<file path="config.mk">
export PLATFORM = ihp-sg13g2
export DESIGN_NAME = remote_key_queue_flat
export DESIGN_NICKNAME = d
export VERILOG_FILES = /design/src/rtl/remote_key_queue_pkg.sv /design/src/rtl/remote_key_queue_if.sv /design/src/rtl/remote_key_queue_key_fifo.sv /design/src/rtl/remote_key_queue.sv /design/src/flat_wrapper.sv
export SDC_FILE = /design/constraint.sdc
export NUM_CORES = 1
export LEC_CHECK = 0
export ABC_AREA = 1
export BUFFER_PORTS_ARGS = -buffer_cell sg13g2_buf_2
export CORE_MARGIN = 18
export CORE_UTILIZATION = 50
export DETAILED_ROUTE_END_ITERATION = 10
export MAX_ROUTING_LAYER = Metal4
export PLACE_DENSITY = 0.7
export SLEW_MARGIN = 20
export SYNTH_ARGS = -nofsm -noshare
export SYNTH_HDL_FRONTEND = slang
export SYNTH_SLANG_ARGS = --single-unit
</file>
<file path="constraint.sdc">
create_clock -name clk -period 1.25 [get_ports clk]
set_input_delay 0.1875 -clock clk [delete_from_list [all_inputs] [get_ports clk]]
set_output_delay 0.1875 -clock clk [all_outputs]
set_load 0.01 [all_outputs]
</file>
<file path="src/rtl/remote_key_queue_pkg.sv">
`default_nettype none
// +--------------------------------------------------------------------------+
// | Package   : remote_pkg                                                   |
// | Purpose   : Key code width and invalid-code marker shared by the IR       |
// |             remote decoder and the key queue.                            |
// | Revision  : 1.0 - initial release                                        |
// +--------------------------------------------------------------------------+
package remote_pkg;
  localparam int          KEY_W       = 8;
  localparam logic [7:0]  INVALID_KEY = 8'hFF;
endpackage
`default_nettype wire

</file>
<file path="src/rtl/remote_key_queue_if.sv">
`default_nettype none
// +--------------------------------------------------------------------------+
// | Interface : remote_key_queue_if                                          |
// | Purpose   : Decoder-side key strobe and consumer-side valid/ready bus.    |
// |             master = decoder + consumer side, slave = key queue.         |
// | Revision  : 1.0 - initial release                                        |
// +--------------------------------------------------------------------------+
interface remote_key_queue_if;
  import remote_pkg::*;

  logic             key_ready;
  logic [KEY_W-1:0] key_code;
  logic             out_valid;
  logic             out_ready;
  logic [KEY_W-1:0] out_key;

  modport master (
    output key_ready, key_code, out_ready,
    input  out_valid, out_key
  );

  modport slave (
    input  key_ready, key_code, out_ready,
    output out_valid, out_key
  );
endinterface
`default_nettype wire

</file>
<file path="src/rtl/remote_key_queue_key_fifo.sv">
`default_nettype none
// +--------------------------------------------------------------------------+
// | Module    : key_fifo                                                     |
// | Purpose   : Synchronous first-word-fall-through FIFO. Occupancy counter   |
// |             drives full/empty; pointers wrap naturally (DEPTH = 2^n).     |
// | Revision  : 1.0 - initial release                                        |
// +--------------------------------------------------------------------------+
module key_fifo #(
  parameter int DEPTH = 8,
  parameter int WIDTH = 8
) (
  input  wire logic                       clk,
  input  wire logic                       reset,
  input  wire logic                       push,
  input  wire logic                       pop,
  input  wire logic [WIDTH-1:0]           din,
  output logic      [WIDTH-1:0]           dout,
  output logic      [$clog2(DEPTH+1)-1:0] count
);
  localparam int AW = $clog2(DEPTH);
  localparam int CW = $clog2(DEPTH+1);

  logic [WIDTH-1:0] r_mem [DEPTH];
  logic [AW-1:0]    r_wr_ptr;
  logic [AW-1:0]    r_rd_ptr;
  logic [CW-1:0]    r_count;

  // Storage write; contents are deliberately left unreset.
  always_ff @(posedge clk) begin
    if (push) r_mem[r_wr_ptr] <= din;
  end

  // Pointer and occupancy bookkeeping; simultaneous push+pop leaves count.
  always_ff @(posedge clk) begin
    if (reset) begin
      r_wr_ptr <= '0;
      r_rd_ptr <= '0;
      r_count  <= '0;
    end else begin
      if (push) r_wr_ptr <= r_wr_ptr + AW'(1);
      if (pop)  r_rd_ptr <= r_rd_ptr + AW'(1);
      case ({push, pop})
        2'b10:   r_count <= r_count + CW'(1);
        2'b01:   r_count <= r_count - CW'(1);
        default: r_count <= r_count;
      endcase
    end
  end

  assign dout  = r_mem[r_rd_ptr];
  assign count = r_count;
endmodule
`default_nettype wire

</file>
<file path="src/rtl/remote_key_queue.sv">
`default_nettype none
// +--------------------------------------------------------------------------+
// | Module    : remote_key_queue                                             |
// | Purpose   : Rising-edge capture of decoded IR keys, invalid-code discard, |
// |             optional auto-repeat suppression, FWFT key buffer with        |
// |             sticky overflow flag.                                        |
// | Options   : REMOTE_KEY_REPEAT_FILTER_EN - builds the repeat filter.      |
// | Revision  : 1.0 - initial release                                        |
// +--------------------------------------------------------------------------+
module remote_key_queue
  import remote_pkg::*;
#(
  parameter int DEPTH          = 8,
  parameter int HOLDOFF_CYCLES = 1024
) (
  input  wire logic                       clk,
  input  wire logic                       reset,
  remote_key_queue_if.slave               bus,
  output logic      [$clog2(DEPTH+1)-1:0] count,
  output logic                            overflow,
  input  wire logic                       clear_overflow
);
  localparam int            CW     = $clog2(DEPTH+1);
  localparam logic [CW-1:0] c_FULL = CW'(DEPTH);

  logic             r_ready_d;
  logic             r_overflow;
  logic             w_capture;
  logic             w_valid_key;
  logic             w_pass;
  logic             w_full;
  logic             w_pop;
  logic             w_push;
  logic             w_drop;
  logic [KEY_W-1:0] w_dout;

  // Previous key_ready level for single-capture-per-pulse edge detect.
  always_ff @(posedge clk) begin
    if (reset) r_ready_d <= 1'b0;
    else       r_ready_d <= bus.key_ready;
  end

  assign w_capture   = bus.key_ready && !r_ready_d;
  assign w_valid_key = w_capture && (bus.key_code != INVALID_KEY);

`ifdef REMOTE_KEY_REPEAT_FILTER_EN
  localparam int            TW       = $clog2(HOLDOFF_CYCLES+1);
  localparam logic [TW-1:0] c_HOLD   = TW'(HOLDOFF_CYCLES);

  logic [KEY_W-1:0] r_last_key;
  logic [TW-1:0]    r_timer;

  // Every valid capture, kept or not, re-arms the window; timer saturates.
  always_ff @(posedge clk) begin
    if (reset) begin
      r_last_key <= INVALID_KEY;
      r_timer    <= c_HOLD;
    end else if (w_valid_key) begin
      r_last_key <= bus.key_code;
      r_timer    <= '0;
    end else if (r_timer < c_HOLD) begin
      r_timer    <= r_timer + TW'(1);
    end
  end

  assign w_pass = !((bus.key_code == r_last_key) && (r_timer < c_HOLD));
`else
  assign w_pass = 1'b1;
`endif

  assign w_full = (count == c_FULL);
  assign w_pop  = bus.out_valid && bus.out_ready;
  // A pop in the same cycle frees the slot, so a full queue still accepts.
  assign w_push = w_valid_key && w_pass && (!w_full || w_pop);
  assign w_drop = w_valid_key && w_pass && w_full && !w_pop;

  key_fifo #(
    .DEPTH (DEPTH),
    .WIDTH (KEY_W)
  ) u_key_fifo (
    .clk   (clk),
    .reset (reset),
    .push  (w_push),
    .pop   (w_pop),
    .din   (bus.key_code),
    .dout  (w_dout),
    .count (count)
  );

  // Sticky drop flag; a new drop wins over a same-cycle clear.
  always_ff @(posedge clk) begin
    if (reset)               r_overflow <= 1'b0;
    else if (w_drop)         r_overflow <= 1'b1;
    else if (clear_overflow) r_overflow <= 1'b0;
  end

  assign overflow      = r_overflow;
  assign bus.out_valid = (count != '0);
  assign bus.out_key   = bus.out_valid ? w_dout : INVALID_KEY;
endmodule
`default_nettype wire

</file>
<file path="src/flat_wrapper.sv">
// flat-port wrapper written by rule: the top's interface ports become plain ports
module remote_key_queue_flat import remote_pkg::*;
#(
  parameter int DEPTH          = 8,
  parameter int HOLDOFF_CYCLES = 1024
)
  (clk, reset, count, overflow, clear_overflow, bus_key_ready, bus_key_code, bus_out_ready, bus_out_valid, bus_out_key);
  remote_key_queue_if bus_i ();
  input  wire logic clk;
  input  wire logic reset;
  output logic      [$clog2(DEPTH+1)-1:0] count;
  output logic overflow;
  input  wire logic clear_overflow;
  input wire logic [$bits(bus_i.key_ready)-1:0] bus_key_ready;
  input wire logic [$bits(bus_i.key_code)-1:0] bus_key_code;
  input wire logic [$bits(bus_i.out_ready)-1:0] bus_out_ready;
  output wire logic [$bits(bus_i.out_valid)-1:0] bus_out_valid;
  output wire logic [$bits(bus_i.out_key)-1:0] bus_out_key;
  assign bus_i.key_ready = bus_key_ready;
  assign bus_i.key_code = bus_key_code;
  assign bus_i.out_ready = bus_out_ready;
  assign bus_out_valid = bus_i.out_valid;
  assign bus_out_key = bus_i.out_key;
  remote_key_queue #(.DEPTH(DEPTH), .HOLDOFF_CYCLES(HOLDOFF_CYCLES)) u_core (.clk(clk), .reset(reset), .bus(bus_i), .count(count), .overflow(overflow), .clear_overflow(clear_overflow));
endmodule
</file>
# After elaboration in Yosys (flattened, before gate mapping)
# Memory sizes are Yosys's and may differ from the RTL's. A register that Yosys moved wholly into a read port is not among the register bits.
# Index checks and enable logic that the tools add are counted.
[op_classes]
add_sub_neg = 4
n_reduce_logical = 13
eq_ne = 4
mux = 8
[ops]
columns = ["cell", "n"]
rows = [
  ["two-way mux 8 bit", 1],
  ["!= test 8 bit (second input constant)", 1],
  ["case mux 4 bit (2 select lines)", 1],
  ["adder 3 x 1 -> 3 bit (second input constant)", 2],
  ["logical AND 1 bit", 6],
  ["two-way mux 3 bit", 2],
  ["adder 4 x 1 -> 4 bit (second input constant)", 1],
  ["equality test 4 bit (second input constant)", 1],
  ["two-way mux 1 bit", 4],
  ["nonzero test 2 bit", 2],
  ["nonzero test 4 bit", 1],
  ["subtractor 4 x 1 -> 4 bit (second input constant)", 1],
  ["zero test 1 bit", 3],
  ["equality test 2 x 1 -> 1 bit (second input constant)", 1],
  ["equality test 2 bit (second input constant)", 1],
  ["logical OR 1 bit", 1],
]
[word_totals]
ram_bits = 64
wordCells = 35
memories = 1
reg_bits = 12
input_bits = 13
[memory_table]
columns = ["name", "depth", "word_bits", "rd", "rd_clocked_by_memory_dff", "write_ports", "line", "rtl"]
rows = [
  ["u_core.u_key_fifo.r_mem", 8, 8, 1, 1, 1, "remote_key_queue_key_fifo.sv:23", "logic [WIDTH-1:0] r_mem [DEPTH];"],
]

# Logic depth before layout (Yosys ltp)
# Gate-level depths: netlist of run 1.
[depth]
word_depth = 6
depth_mapped = 12

# Modules after synthesis
# From an unflattened synthesis of run 1, not the netlist that was laid out.
[hier_totals]
hier_cells = 440
hier_area_um2 = 7094.3
[by_module_without_submodules]
columns = ["module", "cells_per_inst", "area_per_inst_um2", "n_inst"]
rows = [
  ["key_fifo", 405, 6664.3, 1],
  ["remote_key_queue", 35, 430.0, 1],
]

# Least setup slack after synthesis of run 1
# No wires, ideal clock.
[synth_path]
kind = "register to register"
startpoint = "reg u_core.u_key_fifo.r_count[0], in the netlist u_core.u_key_fifo.count[0]"
endpoint = "mem u_core.u_key_fifo.r_mem[7][0]"
period_less_slack_ps = 1077
setup_ps = 127
required_ps = 1123
setup_slack_ps = 173
stages_incl_launch_ff = 9
t_arrival_ps = 950
path_cell_list = "dfrbpq_1 -> nor3_1 -> nand3_1 -> nor2b_2 -> inv_4 -> nor2b_2 -> nand2_2 -> buf_8 -> o21ai_1"
[synth_between]
elab_chain_len = 6
[synth_rtl]
columns = ["element", "line", "rtl"]
rows = [
  ["start: declaration", "remote_key_queue_key_fifo.sv:26", "logic [CW-1:0] r_count;"],
  ["start signal: assignment", "remote_key_queue_key_fifo.sv:43", "2'b10: r_count <= r_count + CW'(1);"],
  ["start signal: assignment", "remote_key_queue_key_fifo.sv:44", "2'b01: r_count <= r_count - CW'(1);"],
  ["start signal: assignment", "remote_key_queue_key_fifo.sv:45", "default: r_count <= r_count;"],
  ["equality test 4 bit or nonzero test 4 bit (tied branches)", "remote_key_queue.sv:71, remote_key_queue.sv:98", ""],
  ["zero test 1 bit or logical AND 1 bit (tied branches)", "remote_key_queue.sv:74, remote_key_queue.sv:72", ""],
  ["logical OR 1 bit (*)", "remote_key_queue.sv:74", "assign w_push = w_valid_key && w_pass && (!w_full || w_pop);"],
  ["logical AND 1 bit (*)", "remote_key_queue.sv:74", ""],
  ["two-way mux 1 bit (*)", "remote_key_queue_key_fifo.sv:30", "if (push) r_mem[r_wr_ptr] <= din;"],
  ["two-way mux 1 bit (not written as such) (*)", "remote_key_queue_key_fifo.sv:30", ""],
  ["end: declaration", "remote_key_queue_key_fifo.sv:23", ""],
]
# Mark *: on every way between the ends. The rest lies on a longest branch, timed or not.

==> impl_metrics.yaml, run 1 <==
placed_design:
  dp_cells: 571
  dpl.hpwl_um: 9579
  placedInstanceArea_um2: 7869
  numPortBuffers: 26
  routabilityCongestion: 0.5987
pwr:
  p_sw_mw: 1.612
  internal-power_mw: 5.625
  seqPwrFrac_pct: 57.2
  power.leakage_nw: 333.9
  power_density_nw_per_um2: 825.4
  switching_share_pct: 22.27
  peakVddDrop_mv: 19.89
  pwr-share-clk_pct: 22.2
  power_frac_comb_pct: 20.5
layout:
  drive_above_1_share_pct: 20.47
  fillers: 669
  antenna_cells: 0
  final_area_um2: 8767
  fin_util_pct: 66.01
  syn_to_final_growth_pct: 26.36
  final_nets: 610
  stdcell_count: 596
cts:
  cts_buffer_depth: 2
  h-tree-depth: 4
  insertion_delay_ps: 330
  clkTransAtPathRegs_ps: 30
  numClockSinks: 79
  cts_tree: "done"
  cts_root_buffer: "buf_4"
  cts_buffers: 17
timing:
  setup_violations: 8
  period_minus_slack_ps: 1327
  slew_headroom_pct: 90.18
  finClkSkew_ps: 4.338
  post-route-period-util_pct: 106.1
  setup_slack_ps: -76.53
  hold_viol: 0
  worstMarginPinSlew_ps: 246.3
  final_max_slew_viol_count: 0
  fmax_ghz: 0.7538
  rsz0062_at_grt: "yes"
  drv_fanout: 1
synthesis:
  synth_ff_type: "dfrbpq_1"
  yosysWarningCount: 1
  synth_cell_types: 23
  netlist_area_um2: 6938
  synth_top_area_share_pct: 55.78
  yosys-top-cells-area: "dfrbpq_1 56%, o21ai_1 13%, nand2_1 7.9%, a21oi_1 5.2%, inv_1 4.2%"
  synthCells: 446
  synth_most_common_cell: "o21ai_1"
  synth_area_per_cell_um2: 15.56
  synth_top_area_cell: "dfrbpq_1"
  ys_top_cells_by_count: "102 x o21ai_1, 79 x dfrbpq_1, 76 x nand2_1"
  synth-seq-cells: 79
  seq_area_frac_synth_pct: 55.78
outcome:
  status: "finished, violations left"
  violations: "fanout limit, setup timing"
floorplanning:
  die_area_um2: 23650
  top_level_ports: 27
  start_util_pct: 52.24
  core_area_um2: 13280
  taps: 0
  rows: 30
  die_w_um: 153.8
  dieHeight_um: 153.8
grt:
  grt_pass1_wl_um: 20630
  grt_pass1_vias: 3362
  antenna_found_initial: 0
  grt_max_degree: 17
  grt.total_usage_pct: 10.70
  grt-ovfl-total: 0
worst_hold_path:
  hp-class: "in -> reg"
  hold_depth: 2
detailed_routing:
  dr.pass1.iters: 4
  route.metal3.wl_um: 5490
  ant_nets: 0
  drt_iter0_markers: 139
  vias_per_cell: 5.508
  route.metal4.wl_um: 370
  vias: 3283
  highest-signal-layer: "Metal4"
  wl_per_cell_um: 21.80
  wirelength_metal2_um: 7131
  route.final.wire_length_um: 12990
  drcViolationCount: 0
worst_setup_path:
  cp-end-kind: "output port"
  reg2reg_depth: 9
  critical_path.max_fanout: 6
  crit_type: "reg -> out"
  crit_required_ps: 1060
  arrival_ps: 1140
  start_kind: "flip-flop"
run:
  drv_cap: 0
## metal layers
metal   vias up  global-route usage (%)
Metal2     1464                   20.05
Metal3       67                   11.63
Metal5        -                       -
Metal4        0                  0.1165
Metal1     1752                       -
## what timing repair did
item,in CTS,in global routing
endpoints found under the hold margin,0,1
setup endpoints to repair,8,75
gates resized for setup,49,23
hold buffers,0,1
pin swaps,15,18
setup buffers,4,2
## critical path: stages, from the launching register on
cell and delay (ps):
dfrbpq_2 220, buf_8 110, buf_8 80, a21oi_2 60
o21ai_1 50, nand3_1 120, nand3_1 80, buf_2 100
## area by class of cell
type | count | area [um^2] | area share, %
Sequential cell | 79 | 3877 | 44.23
Multi-Input combinational cell | 292 | 2665 | 30.40
Timing Repair Buffer | 73 | 941.7 | 10.74
Tie cell | 79 | 573.4 | 6.540
Clock buffer | 17 | 391.9 | 4.470
Inverter | 55 | 312.1 | 3.560
Clock inverter | 1 | 5.443 | 0.06209
## kinds of logic after synthesis
family,count (synthesis),synth area share (%)
buffers and inverters,74,7.374
other,1,0.1046
xor gates and xnor gates,3,0.6276
AOI/OAI and AO/OA,143,18.78
and+or+nand+nor,146,17.34
DFF,79,55.78
## state kept, by name, indices dropped and copies added (netlist names), named ones only
name and count:
u_core.u_key_fifo.r_wr_ptr 3, u_core.u_key_fifo.count 4, u_core.u_key_fifo.r_mem 64, u_core.overflow 1, u_core.r_ready_d 1, u_core.u_key_fifo.r_rd_ptr 3
## layout by cell type (no fill, tap or decap)
cell type      synthesis  final
nor3_1                 6      5
xor2_1                 1      1
tiehi                  1     79
nor2b_1                4      4
inv_2                  1      1
nor2_2                 3      3
xnor2_1                2      2
inv_1                 53     53
or2_1                  1      1
dlygate4sd3_1          0      1
nand2_2               14     14
nor3_2                 0      1
o21ai_1              102    102
a21oi_1               40     20
buf_16                 0      2
nand2_1               76     76
buf_2                  0     35
dfrbpq_2               0      4
inv_4                  1      2
buf_4                  7      8
nand3_1               27     27
a21oi_2                1     21
buf_1                 11     15
buf_8                  1     29
nor2_1                12     12
dfrbpq_1              79     75
nand2b_1               1      1
nor2b_2                2      2
## final timing paths
path	slack, ps	endpoint	from
max	-80	bus_out_key[5]	flip-flop
min	20	u_core.overflow$_SDFFE_PP0P_	reset
max reg2reg	90	u_core.u_key_fifo.r_mem[4][4]$_DFFE_PP_	u_core.u_key_fifo.count[1]$_SDFFE_PP0P_
min reg2reg	290	u_core.u_key_fifo.r_mem[2][2]$_DFFE_PP_	u_core.u_key_fifo.r_mem[2][2]$_DFFE_PP_
## stage by stage
step                      setup WS, ps  TNS, ps  hold slack, ps  power, mW
final                           -76.53   -494.0           24.56      7.237
after global routing            -184.9    -1291           7.091      7.561
after global placement           82.06        0           276.1      5.251
after floorplan                  172.8        0           240.2      4.840
after detailed placement         20.72        0           276.9      5.304
after CTS                       -81.20   -554.4           1.607      7.143
## power by group through the flow
stage	sequential (mW)	clock (mW)	combinational [mW]
2_1_floorplan	4.10	0	0.736
3_3_place_gp	4.13	0	1.12
3_5_place_dp	4.15	0	1.16
4_1_cts	4.13	1.63	1.38
5_1_grt	4.17	1.74	1.65
6_report	4.14	1.61	1.49
Power figures use the tool's default switching activity.
==> inputs of run 2 (changes only) <==
Settings changed: CORE_ASPECT_RATIO set to 1.2, GPL_TIMING_DRIVEN set to 1, REMOVE_ABC_BUFFERS set to 1.
==> run 2 against run 1 <==
Effect of this change:
- the run still ends with fanout limit, setup timing unresolved
- critical path type unchanged
- maximum frequency rose by 2.2%
- cell count grew 0.50%
- sequential cell count is the same
- first-iteration DRC count is 37% higher
- clock power hardly changed
==> impl_metrics.yaml, run 2 (synthesis results as in run 1) <==
outcome:
  status: "finished, violations left"
  violations: "fanout limit, setup timing"
timing:
  final_max_slew_viol_count: 0
  worstMarginPinSlew_ps: 238.4
  drv_fanout: 1
  finClkSkew_ps: 2.459
  setup_slack_ps: -47.63
  fmax_ghz: 0.7706
  setup_violations: 8
  hold_viol: 0
  rsz0062_at_grt: "yes"
  period_minus_slack_ps: 1298
  post-route-period-util_pct: 103.8
  slew_headroom_pct: 90.49
layout:
  final_cell_mix: "102 x o21ai_1, 79 x tiehi, 77 x dfrbpq_1, 75 x nand2_1, 53 x inv_1"
  final_area_um2: 8802
  antenna_cells: 0
  stdcell_count: 599
  regMostFlops: "u_core.u_key_fifo.r_mem"
  drive_above_1_share_pct: 20.20
  fillers: 681
  layout.cells.most_common: "o21ai_1"
  largest_register_ffs: 64
  syn_to_final_growth_pct: 26.86
  final_nets: 613
cts:
  h-tree-depth: 4
  cts_root_buffer: "buf_4"
  numClockSinks: 79
  insertion_delay_ps: 340
  clkTransAtPathRegs_ps: 30
  cts_buffers: 17
  cts_tree: "done"
  cts_buffer_depth: 2
grt:
  grtUsagemetal4_pct: 0.1561
  grt.total_usage_pct: 10.92
  grt_max_degree: 17
  gr-usage-metal2_pct: 20.84
  antenna_found_initial: 0
  grt_pass1_vias: 3325
  grt-ovfl-total: 0
  grt_pass1_wl_um: 20510
  metal3_usage_pct: 11.58
  grt.busiest_layer: "Metal2"
worst_hold_path:
  hold_depth: 2
  hp-class: "in -> reg"
run:
  drv_cap: 0
floorplanning:
  dieHeight_um: 165.0
  die_area_um2: 23690
  top_level_ports: 27
  die_w_um: 143.5
  core_area_um2: 13350
  start_util_pct: 51.96
  taps: 0
  rows: 33
placed_design:
  dpl.hpwl_um: 9661
  numPortBuffers: 26
  routabilityCongestion: 0.6203
  placedInstanceArea_um2: 7889
  dp_cells: 574
detailed_routing:
  route.metal4.wl_um: 381
  vias_per_cell: 5.536
  dr.pass1.iters: 4
  wirelength_metal2_um: 7119
  route.metal3.wl_um: 5184
  ant_nets: 0
  drcViolationCount: 0
  route.final.wire_length_um: 12690
  vias: 3316
  drt_iter0_markers: 191
  wl_per_cell_um: 21.18
worst_setup_path:
  arrival_ps: 1110
  cp-end-kind: "output port"
  critical_path.max_fanout: 6
  crit_required_ps: 1060
  reg2reg_depth: 8
  crit_type: "reg -> out"
  start_kind: "flip-flop"
pwr:
  power.leakage_nw: 337.4
  peakVddDrop_mv: 7.130
  power_density_nw_per_um2: 820.0
[run 2: cell types whose count changed in the layout (fill, tap and decap cells not counted), sizes merged]
| cell | delta |
|---|---|
| buf | +3 |
[run 2: layout make-up]
| class | count | area, um^2 | share of cell area [%] |
|---|---|---|---|
| clock buffer | 17 | 391.9 | 4.453 |
| clock inverter | 1 | 5.443 | 0.06184 |
| inverter | 55 | 312.1 | 3.546 |
| multi-input combinational | 292 | 2685 | 30.51 |
| sequential | 79 | 3874 | 44.01 |
| tie | 79 | 573.4 | 6.514 |
| timing repair buffer | 76 | 959.8 | 10.90 |
[run 2: metal layers]
metal / vias up / part of all wire [%]
Metal2: 1471 / 56
Metal5: - / 0
Metal4: 0 / 3.0
Metal3: 84 / 41
Metal1: 1761 / -
[run 2: critical path: stages (launching register included)]
cell,delay [ps]
dfrbpq_2,200
buf_8,90
buf_8,80
a21oi_2,60
o21ai_1,50
nand3_1,50
nand3_1,130
buf_2,120
[run 2: repair_timing]
action | in CTS | in global routing
setup buffers | 3 | 4
resized for setup | 44 | 36
hold buffers | 1 | 0
endpoints found under the setup margin | 8 | 54
pin swaps | 14 | 12
endpoints found under the hold margin | 1 | 0
[run 2: metrics by stage]
step           hold WS (ps)  util [%]  setup TNS, ps  total power, mW  worst slack, ps
6_report              41.46     65.92         -237.2            7.218           -47.63
5_1_grt               29.46     65.92          -1062            7.532           -146.3
4_1_cts               39.80     64.28         -441.4            7.124           -78.86
3_5_place_dp          279.2     59.08              0            5.328            1.037
3_3_place_gp          272.5     59.08              0            5.284            28.28
2_1_floorplan         240.2         -         -715.0            4.807           -93.71
[run 2: power breakdown]
| group | switching [mW] | internal, mW |
|---|---|---|
| clock network | 0.640 | 0.967 |
| logic | 0.794 | 0.685 |
| registers | 0.170 | 3.96 |
[run 2: path summary, 6_finish.rpt]
check                                        startpoint                                          to  slack (ps)
min                                               reset                 u_core.r_ready_d$_SDFF_PP0_          40
max reg2reg     u_core.u_key_fifo.count[1]$_SDFFE_PP0P_     u_core.u_key_fifo.r_mem[7][7]$_DFFE_PP_         100
max                                           flip-flop                              bus_out_key[4]         -50
min reg2reg  u_core.u_key_fifo.r_rd_ptr[2]$_SDFFE_PP0P_  u_core.u_key_fifo.r_rd_ptr[2]$_SDFFE_PP0P_         280
==> inputs of run 3 (changes only) <==
Settings changed: ABC_CLOCK_PERIOD_IN_PS set to 1250, BUFFER_PORTS_ARGS -buffer_cell sg13g2_buf_2 to -buffer_cell sg13g2_buf_4, CORE_UTILIZATION 50 to 59, PLACE_DENSITY 0.7 to 0.81.
==> run 3 against run 2 <==
Effect of this change:
- the run still ends with fanout limit, setup timing unresolved
- sequential share of layout area shrank 0.43 points
- largest cell class unchanged
- sequential power is essentially flat
- utilization grew 11 points
- critical endpoint is now bus_out_key[7]
- cell count shrank 0.50%
- maximum frequency shrank 6.7%
==> impl_metrics.yaml, run 3 (synthesis results as in run 1) <==
outcome:
  status: "finished, violations left"
  violations: "fanout limit, setup timing"
layout:
  final_cell_mix: "102 x o21ai_1, 79 x tiehi, 77 x dfrbpq_1, 75 x nand2_1, 52 x inv_1"
  largest_register_ffs: 64
  layout.cells.most_common: "o21ai_1"
  drive_above_1_share_pct: 19.97
  final_nets: 610
  syn_to_final_growth_pct: 28.11
  antenna_cells: 0
  stdcell_count: 596
  regMostFlops: "u_core.u_key_fifo.r_mem"
placed_design:
  dpl.hpwl_um: 9282
  numPortBuffers: 26
  pre_cts_ws_ps: 51.32
  routabilityCongestion: 0.6074
  dp_cells: 570
cts:
  h-tree-depth: 4
  cts_buffers: 17
  cts_buffer_depth: 2
  insertion_delay_ps: 340
  numClockSinks: 79
  cts_root_buffer: "buf_4"
  cts_tree: "done"
  clkTransAtPathRegs_ps: 30
floorplanning:
  core_area_um2: 11530
  top_level_ports: 27
  dieHeight_um: 154.8
  die_area_um2: 20900
  start_util_pct: 60.17
  rows: 31
  taps: 0
  die_w_um: 135.0
timing:
  finClkSkew_ps: 4.827
  period_minus_slack_ps: 1391
  setup_slack_ps: -140.7
  worstMarginPinSlew_ps: 214.9
  post-route-period-util_pct: 111.3
  setup_violations: 8
  hold_viol: 0
  drv_fanout: 1
  final_max_slew_viol_count: 0
  fmax_ghz: 0.7191
  slew_headroom_pct: 91.43
  tns_ps: -932.8
  rsz0062_at_grt: "yes"
worst_setup_path:
  cp-end-kind: "output port"
  critical_path.max_fanout: 7
  start_kind: "flip-flop"
  crit_required_ps: 1060
  crit_type: "reg -> out"
  arrival_ps: 1200
run:
  drv_cap: 0
detailed_routing:
  drcViolationCount: 0
  wl_per_cell_um: 21.36
  ant_nets: 0
  route.final.wire_length_um: 12730
  vias_per_cell: 5.591
  drt_iter0_markers: 239
  vias: 3332
  dr.pass1.iters: 4
grt:
  antenna_found_initial: 0
  grt_pass1_vias: 3162
  grt_max_degree: 17
  grt_pass1_wl_um: 20010
  grt.total_usage_pct: 12.17
  grt-ovfl-total: 0
pwr:
  power_density_nw_per_um2: 819.0
  power.leakage_nw: 229.8
  peakVddDrop_mv: 9.134
worst_hold_path:
  hp-class: "in -> reg"
[run 3: changes by cell type in the layout (fill, tap and decap cells not counted), sizes merged]
cell	previous run	this run
buf	92	88
dlygate4sd3	1	2
[run 3: report_power, final]
group          internal [mW]  switching, mW  total, mW
logic                  0.758          0.777       1.54
registers               3.96          0.183       4.14
clock network          0.966          0.634       1.60
[run 3: stage by stage]
stage,utilization (%),hold slack [ps],power [mW],instance area [um^2]
final,77.09,74.95,7.280,8889
after CTS,75.25,0.1928,7.172,8676
after global placement,69.69,274.9,5.361,8036
after global routing,77.09,63.55,7.603,8889
after detailed placement,69.69,277.7,5.419,8036
after floorplan,-,240.2,4.807,7299
[run 3: final cells by class]
| type | count | area (um^2) |
|---|---|---|
| clock inverter | 1 | 5.443 |
| timing repair buffer | 73 | 1081 |
| fill | 481 | 2642 |
| clock buffer | 17 | 391.9 |
| inverter | 55 | 313.9 |
| sequential | 79 | 3874 |
| multi-input combinational | 292 | 2649 |
| tie | 79 | 573.4 |
[run 3: critical path, stage by stage (launching register included)]
cell and delay (ps):
dfrbpq_2 270, buf_8 140, buf_2 90, a21oi_2 50
o21ai_1 50, nand3_1 110, nand3_1 60, buf_4 100
[run 3: final timing paths]
kind / cells after the start / slack (ps) / startpoint / endpoint
setup reg to reg: 10 / 60 / u_core.u_key_fifo.count[1]$_SDFFE_PP0P_ / u_core.u_key_fifo.count[3]$_SDFFE_PP0P_
hold reg to reg: 1 / 280 / u_core.u_key_fifo.r_rd_ptr[2]$_SDFFE_PP0P_ / u_core.u_key_fifo.r_rd_ptr[2]$_SDFFE_PP0P_
hold / removal: 3 / 70 / clear_overflow / u_core.overflow$_SDFFE_PP0P_
setup / recovery: 7 / -140 / flip-flop / bus_out_key[7]
[run 3: timing repair]
| item | in CTS | in global routing |
|---|---|---|
| hold buffers | 1 | 1 |
| resized for setup | 38 | 27 |
| endpoints found under the setup margin | 8 | 53 |
| endpoints found under the hold margin | 1 | 3 |
| pin swaps | 5 | 10 |
| setup buffers | 2 | 5 |
[run 3: metal layers]
layer / track usage, % / wire (um) / vias to the layer above
Metal1: - / - / 1754
Metal2: 23.36 / 6969 / 1470
Metal3: 12.82 / 5175 / 108
Metal4: 0.1332 / 584 / 0
Metal5: - / 0 / -
